===== src/rtl/pipeline_hazard_ctrl.sv =====
// Stall/flush/forward controller for a 5-stage RISC-V pipeline with boot purge and memory-wait FSM.
// Optional macro PERF_CNT_EN adds saturating StallCnt/FlushCnt performance counters.
module pipeline_hazard_ctrl #(
    parameter int BOOT_CYCLES = 4,
    parameter int MEM_TIMEOUT = 64,
    parameter int CNT_W       = 32
) (
    input  logic             clk,
    input  logic             rst,
    input  logic [4:0]       Rs1D,
    input  logic [4:0]       Rs2D,
    input  logic [4:0]       Rs1E,
    input  logic [4:0]       Rs2E,
    input  logic [4:0]       RdE,
    input  logic [1:0]       ResultSrcE,
    input  logic             PCSrcE,
    input  logic [4:0]       RdM,
    input  logic [4:0]       RdW,
    input  logic             RegWriteM,
    input  logic             RegWriteW,
    input  logic             MemReqM,
    input  logic             MemAckM,
    output logic             StallF,
    output logic             StallD,
    output logic             StallE,
    output logic             StallM,
    output logic             StallW,
    output logic             FlushD,
    output logic             FlushE,
    output logic [1:0]       ForwardAE,
    output logic [1:0]       ForwardBE,
    output logic             MemBusy,
    output logic             MemErr,
`ifdef PERF_CNT_EN
    output logic [CNT_W-1:0] StallCnt,
    output logic [CNT_W-1:0] FlushCnt,
`endif
    output logic [1:0]       dbg_state
);

    typedef enum logic [1:0] {
        BOOT     = 2'd0,
        RUN      = 2'd1,
        MEM_WAIT = 2'd2
    } state_t;

    localparam int BW = (BOOT_CYCLES > 1) ? $clog2(BOOT_CYCLES) : 1;
    localparam int WW = $clog2(MEM_TIMEOUT);
    localparam logic [BW-1:0] BOOT_LAST = BW'(BOOT_CYCLES - 1);
    localparam logic [WW-1:0] WAIT_LAST = WW'(MEM_TIMEOUT - 1);

    state_t        state_q, state_d;
    logic [BW-1:0] boot_cnt_q, boot_cnt_d;
    logic [WW-1:0] wait_cnt_q, wait_cnt_d;
    logic          mem_err_q, mem_err_d;
    logic          lw_stall, timeout, freeze;

    // MEM stage has the younger result, so it takes priority over WB.
    function automatic logic [1:0] fwd_sel(input logic [4:0] rs, input logic [4:0] rdm,
                                           input logic wm, input logic [4:0] rdw, input logic ww);
        if (wm && rdm != 5'd0 && rdm == rs)      return 2'b10;
        else if (ww && rdw != 5'd0 && rdw == rs) return 2'b01;
        else                                     return 2'b00;
    endfunction

    always_comb begin
        lw_stall = (ResultSrcE == 2'b01) && (RdE != 5'd0) && (RdE == Rs1D || RdE == Rs2D);
        // The wait counter already holds 1 on entry, so the RUN cycle counts toward the timeout.
        timeout  = (state_q == MEM_WAIT) && !MemAckM && (wait_cnt_q == WAIT_LAST);
        freeze   = ((state_q == RUN) && MemReqM && !MemAckM) ||
                   ((state_q == MEM_WAIT) && !MemAckM && !timeout);

        StallF     = 1'b0;
        StallD     = 1'b0;
        StallE     = 1'b0;
        StallM     = 1'b0;
        StallW     = 1'b0;
        FlushD     = 1'b0;
        FlushE     = 1'b0;
        ForwardAE  = 2'b00;
        ForwardBE  = 2'b00;
        MemBusy    = 1'b0;
        state_d    = state_q;
        boot_cnt_d = boot_cnt_q;
        wait_cnt_d = wait_cnt_q;
        mem_err_d  = mem_err_q;

        case (state_q)
            BOOT: begin
                StallF = 1'b1;
                FlushD = 1'b1;
                FlushE = 1'b1;
                if (boot_cnt_q == BOOT_LAST) begin
                    state_d    = RUN;
                    boot_cnt_d = '0;
                end else begin
                    boot_cnt_d = boot_cnt_q + 1'b1;
                end
            end
            default: begin
                ForwardAE = fwd_sel(Rs1E, RdM, RegWriteM, RdW, RegWriteW);
                ForwardBE = fwd_sel(Rs2E, RdM, RegWriteM, RdW, RegWriteW);
                if (freeze) begin
                    {StallF, StallD, StallE, StallM, StallW} = 5'b11111;
                    MemBusy = 1'b1;
                    state_d = MEM_WAIT;
                    wait_cnt_d = (state_q == RUN) ? WW'(1) : wait_cnt_q + 1'b1;
                end else begin
                    if (PCSrcE) begin
                        FlushD = 1'b1;
                        FlushE = 1'b1;
                    end else if (lw_stall) begin
                        StallF = 1'b1;
                        StallD = 1'b1;
                        FlushE = 1'b1;
                    end
                    state_d    = RUN;
                    wait_cnt_d = '0;
                    if (timeout) mem_err_d = 1'b1;
                end
            end
        endcase
    end

    always_ff @(posedge clk) begin
        if (rst) begin
            state_q    <= BOOT;
            boot_cnt_q <= '0;
            wait_cnt_q <= '0;
            mem_err_q  <= 1'b0;
        end else begin
            state_q    <= state_d;
            boot_cnt_q <= boot_cnt_d;
            wait_cnt_q <= wait_cnt_d;
            mem_err_q  <= mem_err_d;
        end
    end

    assign MemErr    = mem_err_q;
    assign dbg_state = state_q;

`ifdef PERF_CNT_EN
    logic [CNT_W-1:0] stall_cnt_q, stall_cnt_d;
    logic [CNT_W-1:0] flush_cnt_q, flush_cnt_d;

    always_comb begin
        stall_cnt_d = stall_cnt_q;
        flush_cnt_d = flush_cnt_q;
        if (state_q != BOOT && StallF && stall_cnt_q != '1) stall_cnt_d = stall_cnt_q + 1'b1;
        if (state_q == RUN && FlushD && flush_cnt_q != '1)  flush_cnt_d = flush_cnt_q + 1'b1;
    end

    always_ff @(posedge clk) begin
        if (rst) begin
            stall_cnt_q <= '0;
            flush_cnt_q <= '0;
        end else begin
            stall_cnt_q <= stall_cnt_d;
            flush_cnt_q <= flush_cnt_d;
        end
    end

    assign StallCnt = stall_cnt_q;
    assign FlushCnt = flush_cnt_q;
`endif

endmodule


===== config.mk =====
export PLATFORM = ihp-sg13g2
export DESIGN_NAME = pipeline_hazard_ctrl
export DESIGN_NICKNAME = d
export VERILOG_FILES = /design/src/rtl/pipeline_hazard_ctrl.sv
export SDC_FILE = /design/constraint.sdc
export NUM_CORES = 1
export LEC_CHECK = 0
export BUFFER_PORTS_ARGS = -buffer_cell sg13g2_buf_1
export CAP_MARGIN = 15
export CORE_UTILIZATION = 25
export DETAILED_ROUTE_END_ITERATION = 7
export GPL_TIMING_DRIVEN = 0
export SLEW_MARGIN = 40
export SYNTH_ARGS = -nofsm -noshare
export SYNTH_HDL_FRONTEND = slang
export SYNTH_SLANG_ARGS = --single-unit

===== constraint.sdc =====
create_clock -name clk -period 1.6 [get_ports clk]
set_input_delay 0.24 -clock clk [delete_from_list [all_inputs] [get_ports clk]]
set_output_delay 0.24 -clock clk [all_outputs]
set_load 0.1 [all_outputs]

==> results of run 1 <==
==> cell usage after synthesis <==
cell,count
nor4_1,4
xor2_1,25
a22oi_1,3
nand2_2,1
tiehi,1
dfrbpq_1,11
nand2_1,3
nor2_1,12
inv_1,4
nor3_1,5
a21oi_1,8
o21ai_1,10
nand3_1,5
and2_1,6
and3_1,1
xnor2_1,7
or3_1,1
nand2b_1,1
nor2b_1,6
and4_1,1
nand3b_1,1
nand4_1,1
and3_2,1
or2_1,2
or4_1,4
buf_1,5
==> repair_timing <==
| item | 4_1_cts | 5_1_grt |
|---|---|---|
| pin swaps | 0 | 5 |
| setup buffers | 1 | 2 |
| endpoints found under the setup margin | 9 | 11 |
| gates resized for setup | 19 | 5 |
==> critical path, stage by stage, from the launching register on <==
cell      delay [ps]
dfrbpq_2         220
and3_2           180
and4_1           170
o21ai_1          100
buf_4            120
nor3_1           120
or2_2            120
buf_8            100
==> placed cells by master (no fill, tap or decap), types with 4 or more instances in the layout <==
| cell type | instances |
|---|---|
| xor2_1 | 25 |
| nor2_1 | 12 |
| and2_1 | 6 |
| nor2b_1 | 5 |
| or4_1 | 4 |
| o21ai_1 | 10 |
| buf_4 | 7 |
| nor3_1 | 5 |
| inv_1 | 5 |
| buf_1 | 55 |
| dfrbpq_1 | 8 |
| tiehi | 11 |
| nand3_1 | 5 |
| buf_2 | 6 |
| xnor2_1 | 7 |
| a21oi_1 | 6 |
==> through the flow <==
stage	setup slack [ps]	setup TNS, ps	std cells	utilization
after floorplan	-1500	-6860	139	-
after global placement	-146	-489	196	0.330
after detailed placement	-121	-362	199	0.333
after CTS	-16.0	-16.0	204	0.351
after global routing	-25.1	-27.3	206	0.356
final	57.0	0	206	0.356
==> per-layer routing <==
metal   track usage  vias to the layer above
Metal3       0.0638                        0
Metal5            0                        -
Metal4            0                        0
Metal1            -                      589
Metal2        0.114                      430
==> worst max-delay path by stage <==
stage	startpoint	end	slack [ps]	depth (start not counted)
4_1_cts	wait_cnt_q[0]	FlushE	-20	7
2_1_floorplan	dbg_state[1]	FlushE	-1500	5
5_1_grt	wait_cnt_q[0]	FlushE	-30	7
6_report	wait_cnt_q[0]	FlushE	60	7
3_3_place_gp	MemAckM	FlushE	-150	7
3_5_place_dp	wait_cnt_q[0]	FlushE	-120	7
==> state kept, by name (all words and copies together) (netlist names) <==
name and count:
boot_cnt_q 2, MemErr 1, dbg_state 2, wait_cnt_q 6
==> layout make-up <==
type,count,share of cell area
Tie cell,11,0.0321
Sequential cell,11,0.219
Inverter,4,0.00875
Timing Repair Buffer,63,0.219
Multi-Input combinational cell,108,0.487
Clock buffer,3,0.0175
Clock inverter,1,0.00219
Buffer,5,0.0146
==> cell families (layout without fill, tap and decap cells) <==
logic type,after synthesis,count (layout)
buffers and inverters,9,76
AOI/OAI and AO/OA,21,21
DFF,11,11
and+or+nand+nor,55,55
xor gates and xnor gates,32,32
other,1,11
==> where the power goes <==
part	internal (mW)	switching, mW
Sequential	0.391	0.00747
Clock	0.0709	0.0639
Combinational	0.0794	0.115
Total	0.541	0.187
==> impl_metrics.py, run 1 <==
metrics = {
    "cts": {
        "clock-root-buffer": "buf_4",
        "cts_sinks": 11,
        "clk_pin_slew_ps": 50,
        "h-tree-depth": 1,
        "cts_hold_buffers": 0,
        "clkLatencyLatePin_ps": 170,
        "clk_path_buf_depth": 2,
        "cts_inserted_buffers": 3,
        "cts_tree": "done",
    },
    "drt": {
        "highest_layer": "Metal3",
        "via_per_inst": 4.95,
        "vias": 1019,
        "firstDrtPassIters": 4,
        "wl_per_cell_um": 22.0,
        "wl_metal2_mm": 2.77,
        "metal3WireLength_mm": 1.76,
        "wl_metal4_um": 0,
        "drc": 0,
        "drtIter0Drc": 22,
        "ant_nets": 0,
        "drt-total-wl_mm": 4.53,
    },
    "placement": {
        "numPortBuffers": 57,
        "placed_area_um2": 2330,
        "place_hpwl_mm": 3.95,
        "place.gp.congestion": 0.520,
    },
    "floorplan": {
        "die_h_um": 120,
        "rows": 22,
        "io_pins": 59,
        "core_region_area_um2": 6990,
        "initial_utilization": 0.256,
        "taps": 0,
        "die-area_um2": 14300,
        "dieWidth_um": 120,
    },
    "sta": {
        "timing.fmax_ghz": 0.648,
        "worst_pin_slew_ps": 417,
        "drv_fanout": 0,
        "fin_crit_sh": 0.964,
        "finalSetupViolCount": 0,
        "fin_skew_ps": 3.13,
        "layout_min_cycle_time_ps": 1540,
        "whs_ps": 230,
        "report.final.slew_viol_count": 0,
        "finalHoldViolCount": 0,
        "rsz0062_at_grt": "yes",
        "slew_headroom": 0.834,
    },
    "worst_setup_path": {
        "start_kind": "flip-flop",
        "r2r_setup_slack_ps": 560,
        "end_kind": "primary output",
        "cp_max_fo": 7,
        "critical_path_arrival_ps": 1300,
        "cp.required_ps": 1360,
        "reg2reg_from": "dbg_state[1]",
        "reg2reg_depth": 6,
        "worstSetupPathType": "flip-flop to primary output",
        "timing.rr.end": "dbg_state[1]",
    },
    "logic_synthesis": {
        "synth_xor_area_frac": 0.260,
        "avgSynthCellArea_um2": 13.9,
        "ys_seq_area_frac": 0.301,
        "synth_comb_area_leader": "simple AND/OR/NAND/NOR gates",
        "netlist.area_leader.share": 0.301,
        "netlist_area_um2": 1790,
        "ys_warn_count": 1,
        "netlist.top_cell.by_area": "dfrbpq_1",
        "synth_area_leaders": "dfrbpq_1 30%, xor2_1 20%, xnor2_1 5.7%, o21ai_1 5.1%, nor2_1 4.9%",
        "ys_types": 26,
        "synthCells": 129,
        "synthMuxAreaShare": 0,
        "synth-seq-cells": 11,
        "synthSimpleGateAreaFrac": 0.293,
        "synth_compound_area_frac": 0.109,
    },
    "layout": {
        "fillerInstances": 491,
        "area_growth_pct": 39.1,
        "register_area_um2": 544,
        "layout-drive-gt1-share": 0.126,
        "antenna_cells": 0,
        "stdcell_area_um2": 2490,
        "fin_nets": 251,
        "multi_input_area_um2": 1210,
    },
    "pwr": {
        "irDropWorstVdd_uv": 3290,
        "power_leakage_nw": 286,
        "power_density_nw_per_um2": 292,
        "power_mw": 0.728,
    },
    "run": {
        "maxCapViolCount": 0,
    },
    "global_routing": {
        "grt_pass1_vias": 1100,
        "grt_use_total": 0.0429,
        "grt-ovfl-total": 0,
        "grt_pass1_wl_mm": 6.81,
        "grt_max_degree": 9,
        "antenna_found_initial": 0,
    },
    "worst_hold_path": {
        "hp-start": "rst",
        "hold_depth": 2,
        "min_path_type": "primary input to flip-flop",
        "min_to": "wait_cnt_q[1]",
    },
    "outcome": {
        "status": "finished, final reports clean",
    },
}
(Power assumes the default switching activity.)
==> inputs of run 2 (changes only) <==
--- a/config.mk
+++ b/config.mk
@@ -5,6 +5,7 @@
 export SDC_FILE = /design/constraint.sdc
 export NUM_CORES = 1
 export LEC_CHECK = 0
+export ABC_AREA = 1
 export BUFFER_PORTS_ARGS = -buffer_cell sg13g2_buf_1
 export CAP_MARGIN = 15
 export CORE_UTILIZATION = 25
==> impl_metrics.py, run 2 <==
metrics = {
    "cts": {
        "clk_path_buf_depth": 2,
        "clock-root-buffer": "buf_4",
        "cts_sinks": 11,
        "cts_tree": "done",
        "h-tree-depth": 1,
        "cts_setup_buffers": 0,
        "cts_inserted_buffers": 3,
        "clkLatencyLatePin_ps": 170,
        "clk_pin_slew_ps": 40,
    },
    "worst_hold_path": {
        "min_path_type": "primary input to flip-flop",
    },
    "sta": {
        "fin_skew_ps": 0.852,
        "report.final.slew_viol_count": 0,
        "worst_pin_slew_ps": 438,
        "final.setup.tns_ps": 0,
        "fin_crit_sh": 0.942,
        "timing.fmax_ghz": 0.664,
        "rsz0062_at_grt": "no",
        "finalHoldViolCount": 0,
        "slew_headroom": 0.825,
        "finalSetupViolCount": 0,
        "drv_fanout": 0,
        "layout_min_cycle_time_ps": 1510,
    },
    "logic_synthesis": {
        "synth_common_cells": "25 x nand2_1, 24 x nor2_1, 15 x xor2_1",
        "ys_types": 23,
        "ys_warn_count": 1,
        "synth_area_leaders": "dfrbpq_1 29%, xor2_1 12%, nand2_1 9.7%, nor2_1 9.3%, xnor2_1 9.3%",
        "ys_seq_area_frac": 0.287,
        "netlist.area_leader.share": 0.287,
        "netlist.top_cell.by_area": "dfrbpq_1",
        "yosysMostFrequentCell": "nand2_1",
        "netlist_area_um2": 1880,
        "synthCells": 155,
        "avgSynthCellArea_um2": 12.1,
        "synth_ff_type": "dfrbpq_1",
        "synth-seq-cells": 11,
    },
    "worst_setup_path": {
        "worstSetupPathType": "flip-flop to primary output",
        "critical_path_arrival_ps": 1270,
        "end_kind": "primary output",
        "cp.required_ps": 1360,
        "cp_max_fo": 6,
        "start_kind": "flip-flop",
    },
    "layout": {
        "fin_nets": 276,
        "antenna_cells": 0,
        "area_growth_pct": 35.2,
        "largest_register_ffs": 6,
        "layout-drive-gt1-share": 0.117,
        "top_register": "wait_cnt_q",
        "stdcell_area_um2": 2540,
        "layout_commonest_cell": "buf_1",
        "layout_common_cells": "58 x buf_1, 23 x nand2_1, 23 x nor2_1",
    },
    "drt": {
        "drtIter0Drc": 45,
        "ant_nets": 0,
        "firstDrtPassIters": 4,
        "drc": 0,
        "wl_per_cell_um": 19.2,
        "via_per_inst": 5.01,
        "vias": 1158,
        "drt-total-wl_mm": 4.42,
    },
    "pwr": {
        "irDropWorstVdd_uv": 1200,
        "power_density_nw_per_um2": 285,
        "power_leakage_nw": 292,
    },
    "run": {
        "maxCapViolCount": 0,
    },
    "placement": {
        "place_hpwl_mm": 3.96,
        "placed_area_um2": 2420,
        "numPortBuffers": 58,
        "place.gp.congestion": 0.549,
    },
    "global_routing": {
        "grt-ovfl-total": 0,
        "grt_max_degree": 9,
        "grt_pass1_wl_mm": 6.97,
        "grt_pass1_vias": 1222,
        "antenna_found_initial": 0,
        "grt_use_total": 0.0421,
    },
    "floorplan": {
        "die-area_um2": 14800,
        "die_h_um": 122,
        "initial_utilization": 0.263,
        "taps": 0,
        "rows": 22,
        "core_region_area_um2": 7150,
        "dieWidth_um": 122,
        "io_pins": 59,
    },
    "outcome": {
        "status": "finished, final reports clean",
    },
}
==> run 2: changes by cell type after synthesis, moves of 5 or more <==
cell,before,now
nor2_1,12,24
inv_1,4,14
nor3_1,5,12
xor2_1,25,15
xnor2_1,7,12
o21ai_1,10,1
nand2_1,3,25
==> run 2: repair_timing <==
item	4_1_cts	5_1_grt
gates resized for setup	8	10
hold buffers	0	0
endpoints found under the setup margin	5	9
pin swaps	0	1
==> run 2: metrics by stage <==
stage / utilization / instances / hold WS [ps] / setup slack [ps] / total power, mW
2_1_floorplan: - / 165 / 285 / 44.6 / 0.524
3_3_place_gp: 0.335 / 223 / 283 / 14.1 / 0.582
3_5_place_dp: 0.339 / 227 / 288 / -13.0 / 0.587
4_1_cts: 0.349 / 231 / 212 / 18.1 / 0.723
5_1_grt: 0.355 / 231 / 203 / 2.46 / 0.761
6_report: 0.355 / 231 / 206 / 93.5 / 0.724
==> run 2: kinds of logic after synthesis <==
group / count (synthesis) / synth area share
simple gates: 84 / 0.370
xor+xnor: 27 / 0.209
buf+inv: 20 / 0.0658
compound gates: 12 / 0.0638
flops: 11 / 0.287
other cells: 1 / 0.00387
==> run 2: metal layers <==
| metal | wire, um | up-vias | part of all wire | track usage |
|---|---|---|---|---|
| Metal3 | 1900 | 8 | 0.43 | 0.0689 |
| Metal2 | 2490 | 501 | 0.56 | 0.103 |
| Metal4 | 36 | 0 | 0.0081 | 0 |
| Metal5 | 0 | - | 0 | 0 |
| Metal1 | - | 649 | - | - |
==> run 2: power breakdown <==
group | switching, mW | internal (mW)
Combinational | 0.124 | 0.0730
Sequential | 0.00568 | 0.389
Clock | 0.0613 | 0.0708
Total | 0.191 | 0.533
==> run 2: path summary, 6_finish.rpt <==
path | startpoint | end | slack, ps | cells past startpoint
worst min register to register | MemErr | MemErr | 300 | 2
worst max-delay path | dbg_state[1] | ForwardBE[0] | 90 | 5
worst min-delay path | rst | boot_cnt_q[0] | 210 | 2
worst max register to register | dbg_state[1] | boot_cnt_q[0] | 540 | 5
==> run 2: area by class of cell <==
class	instances	area, um2
Fill cell	498	4610
Multi-Input combinational cell	123	1220
Sequential cell	11	546
Timing Repair Buffer	62	512
Inverter	15	90.7
Tie cell	11	79.8
Clock buffer	3	43.5
Buffer	5	36.3
Clock inverter	1	5.44
==> run 2: worst max-delay path, cell delays in order (launching register included) <==
cell	delay, ps
dfrbpq_2	210
nor2_1	100
nor4_1	190
nand4_1	170
nor2_2	60
buf_1	350
==> inputs of run 3 (changes only) <==
--- a/config.mk
+++ b/config.mk
@@ -11,6 +11,7 @@
 export CORE_UTILIZATION = 25
 export DETAILED_ROUTE_END_ITERATION = 7
 export GPL_TIMING_DRIVEN = 0
+export SETUP_SLACK_MARGIN = 0.4
 export SLEW_MARGIN = 40
 export SYNTH_ARGS = -nofsm -noshare
 export SYNTH_HDL_FRONTEND = slang
==> impl_metrics.py, run 3 (same netlist as run 2, synthesis figures left out) <==
metrics = {
    "sta": {
        "fin_skew_ps": 3.04,
        "layout_min_cycle_time_ps": 1490,
        "final.setup.tns_ps": 0,
        "timing.fmax_ghz": 0.673,
        "fin_crit_sh": 0.929,
        "finalHoldViolCount": 0,
        "rsz0062_at_grt": "yes",
        "report.final.slew_viol_count": 0,
        "worst_pin_slew_ps": 420,
        "slew_headroom": 0.832,
        "finalSetupViolCount": 0,
        "drv_fanout": 0,
    },
    "worst_setup_path": {
        "cp.required_ps": 1650,
        "crit_family": "buffers and inverters",
        "slowest_stage": "dfrbpq_2",
        "worstSetupPathType": "flip-flop to flip-flop",
        "end_kind": "flip-flop",
        "crit_buf_inv": 11,
        "startpoint": "wait_cnt_q[1]",
        "critical_path_arrival_ps": 1540,
        "crit_top_cell": "buf_1",
        "crit_chain": "nand3_1 > nor2b_2 > nand3_1 > buf_1 > buf_1 > buf_2 > buf_1 > buf_1 > buf_1 > buf_1 > buf_1 > buf_1 > buf_2 > buf_2 > nand2_2 > nor2_2 > nand2_1 > a21oi_1",
        "max_stage_delay_ps": 200,
        "cp_max_fo": 4,
        "reg2reg_from": "wait_cnt_q[1]",
        "start_kind": "flip-flop",
    },
    "worst_hold_path": {
        "min_path_type": "primary input to flip-flop",
        "hp-start": "rst",
    },
    "cts": {
        "cts_inserted_buffers": 3,
        "clk_path_buf_depth": 2,
        "h-tree-depth": 1,
        "cts_sinks": 11,
        "clk_pin_slew_ps": 50,
        "clkLatencyLatePin_ps": 180,
        "cts_tree": "done",
        "clock-root-buffer": "buf_4",
    },
    "floorplan": {
        "taps": 0,
        "die_h_um": 122,
        "initial_utilization": 0.263,
        "dieWidth_um": 122,
        "rows": 22,
        "die-area_um2": 14800,
        "core_region_area_um2": 7150,
        "io_pins": 59,
    },
    "placement": {
        "place_hpwl_mm": 3.96,
        "numPortBuffers": 58,
        "place.gp.congestion": 0.549,
        "placed_area_um2": 2450,
    },
    "drt": {
        "drt-total-wl_mm": 5.68,
        "ant_nets": 0,
        "vias": 1317,
        "via_per_inst": 4.99,
        "wl_per_cell_um": 21.5,
        "drtIter0Drc": 76,
        "firstDrtPassIters": 4,
        "drc": 0,
    },
    "layout": {
        "stdcell_area_um2": 3540,
        "area_growth_pct": 88.7,
        "layout-drive-gt1-share": 0.299,
        "fin_nets": 309,
        "layout_commonest_cell": "buf_1",
        "antenna_cells": 0,
        "top_register": "wait_cnt_q",
        "largest_register_ffs": 6,
        "layout_common_cells": "58 x buf_1, 21 x buf_8, 20 x nor2_1",
    },
    "pwr": {
        "power_density_nw_per_um2": 232,
        "power_leakage_nw": 261,
        "irDropWorstVdd_uv": 2350,
    },
    "global_routing": {
        "grt_max_degree": 9,
        "grt-ovfl-total": 0,
        "grt_pass1_wl_mm": 7.76,
        "grt_use_total": 0.0478,
        "grt_pass1_vias": 1264,
        "antenna_found_initial": 0,
    },
    "run": {
        "maxCapViolCount": 0,
    },
    "outcome": {
        "status": "finished, final reports clean",
    },
}
[run 3: cell count changes in the layout (fill, tap and decap cells not counted), sizes merged]
cell  previous run  this run
buf             70       103
[run 3: stage by stage]
step / total power, mW / hold slack [ps] / setup slack, ps / util / std cells
2_1_floorplan: 0.526 / 285 / 72.7 / - / 165
3_3_place_gp: 0.585 / 285 / 41.7 / 0.339 / 223
3_5_place_dp: 0.590 / 287 / 2.03 / 0.343 / 227
4_1_cts: 0.757 / 203 / 191 / 0.413 / 253
5_1_grt: 0.852 / 197 / 32.1 / 0.495 / 264
6_report: 0.821 / 202 / 113 / 0.495 / 264
[run 3: final timing paths]
kind,end,slack (ps),cells past startpoint
setup / recovery,wait_cnt_q[5],110,18
hold / removal,boot_cnt_q[0],200,2
setup reg to reg,wait_cnt_q[5],110,18
hold reg to reg,MemErr,300,2
[run 3: final cells by class]
class	count	area, um2
Timing Repair Buffer	95	1350
Clock inverter	1	5.44
Tie cell	11	79.8
Fill cell	416	3610
Buffer	5	87.1
Multi-Input combinational cell	123	1320
Inverter	15	109
Sequential cell	11	546
Clock buffer	3	43.5
[run 3: timing repair]
| item | CTS | global route |
|---|---|---|
| endpoints found under the hold margin | 0 | 0 |
| hold buffers | 0 | 0 |
| pin swaps | 6 | 19 |
| setup endpoints to repair | 12 | 18 |
| setup buffers | 22 | 11 |
| resized for setup | 48 | 62 |
[run 3: routing by layer]
layer / wire, um / global-route usage / vias up / share of wire
Metal5: 0 / 0 / - / 0
Metal4: 134 / 0 / 0 / 0.024
Metal1: - / - / 715 / -
Metal3: 2090 / 0.0669 / 30 / 0.37
Metal2: 3450 / 0.132 / 572 / 0.61
[run 3: report_power, final]
part / switching [mW] / total [mW] / internal (mW)
clock network: 0.0651 / 0.136 / 0.0709
registers: 0.00563 / 0.395 / 0.389
logic: 0.147 / 0.290 / 0.143
total: 0.218 / 0.821 / 0.603
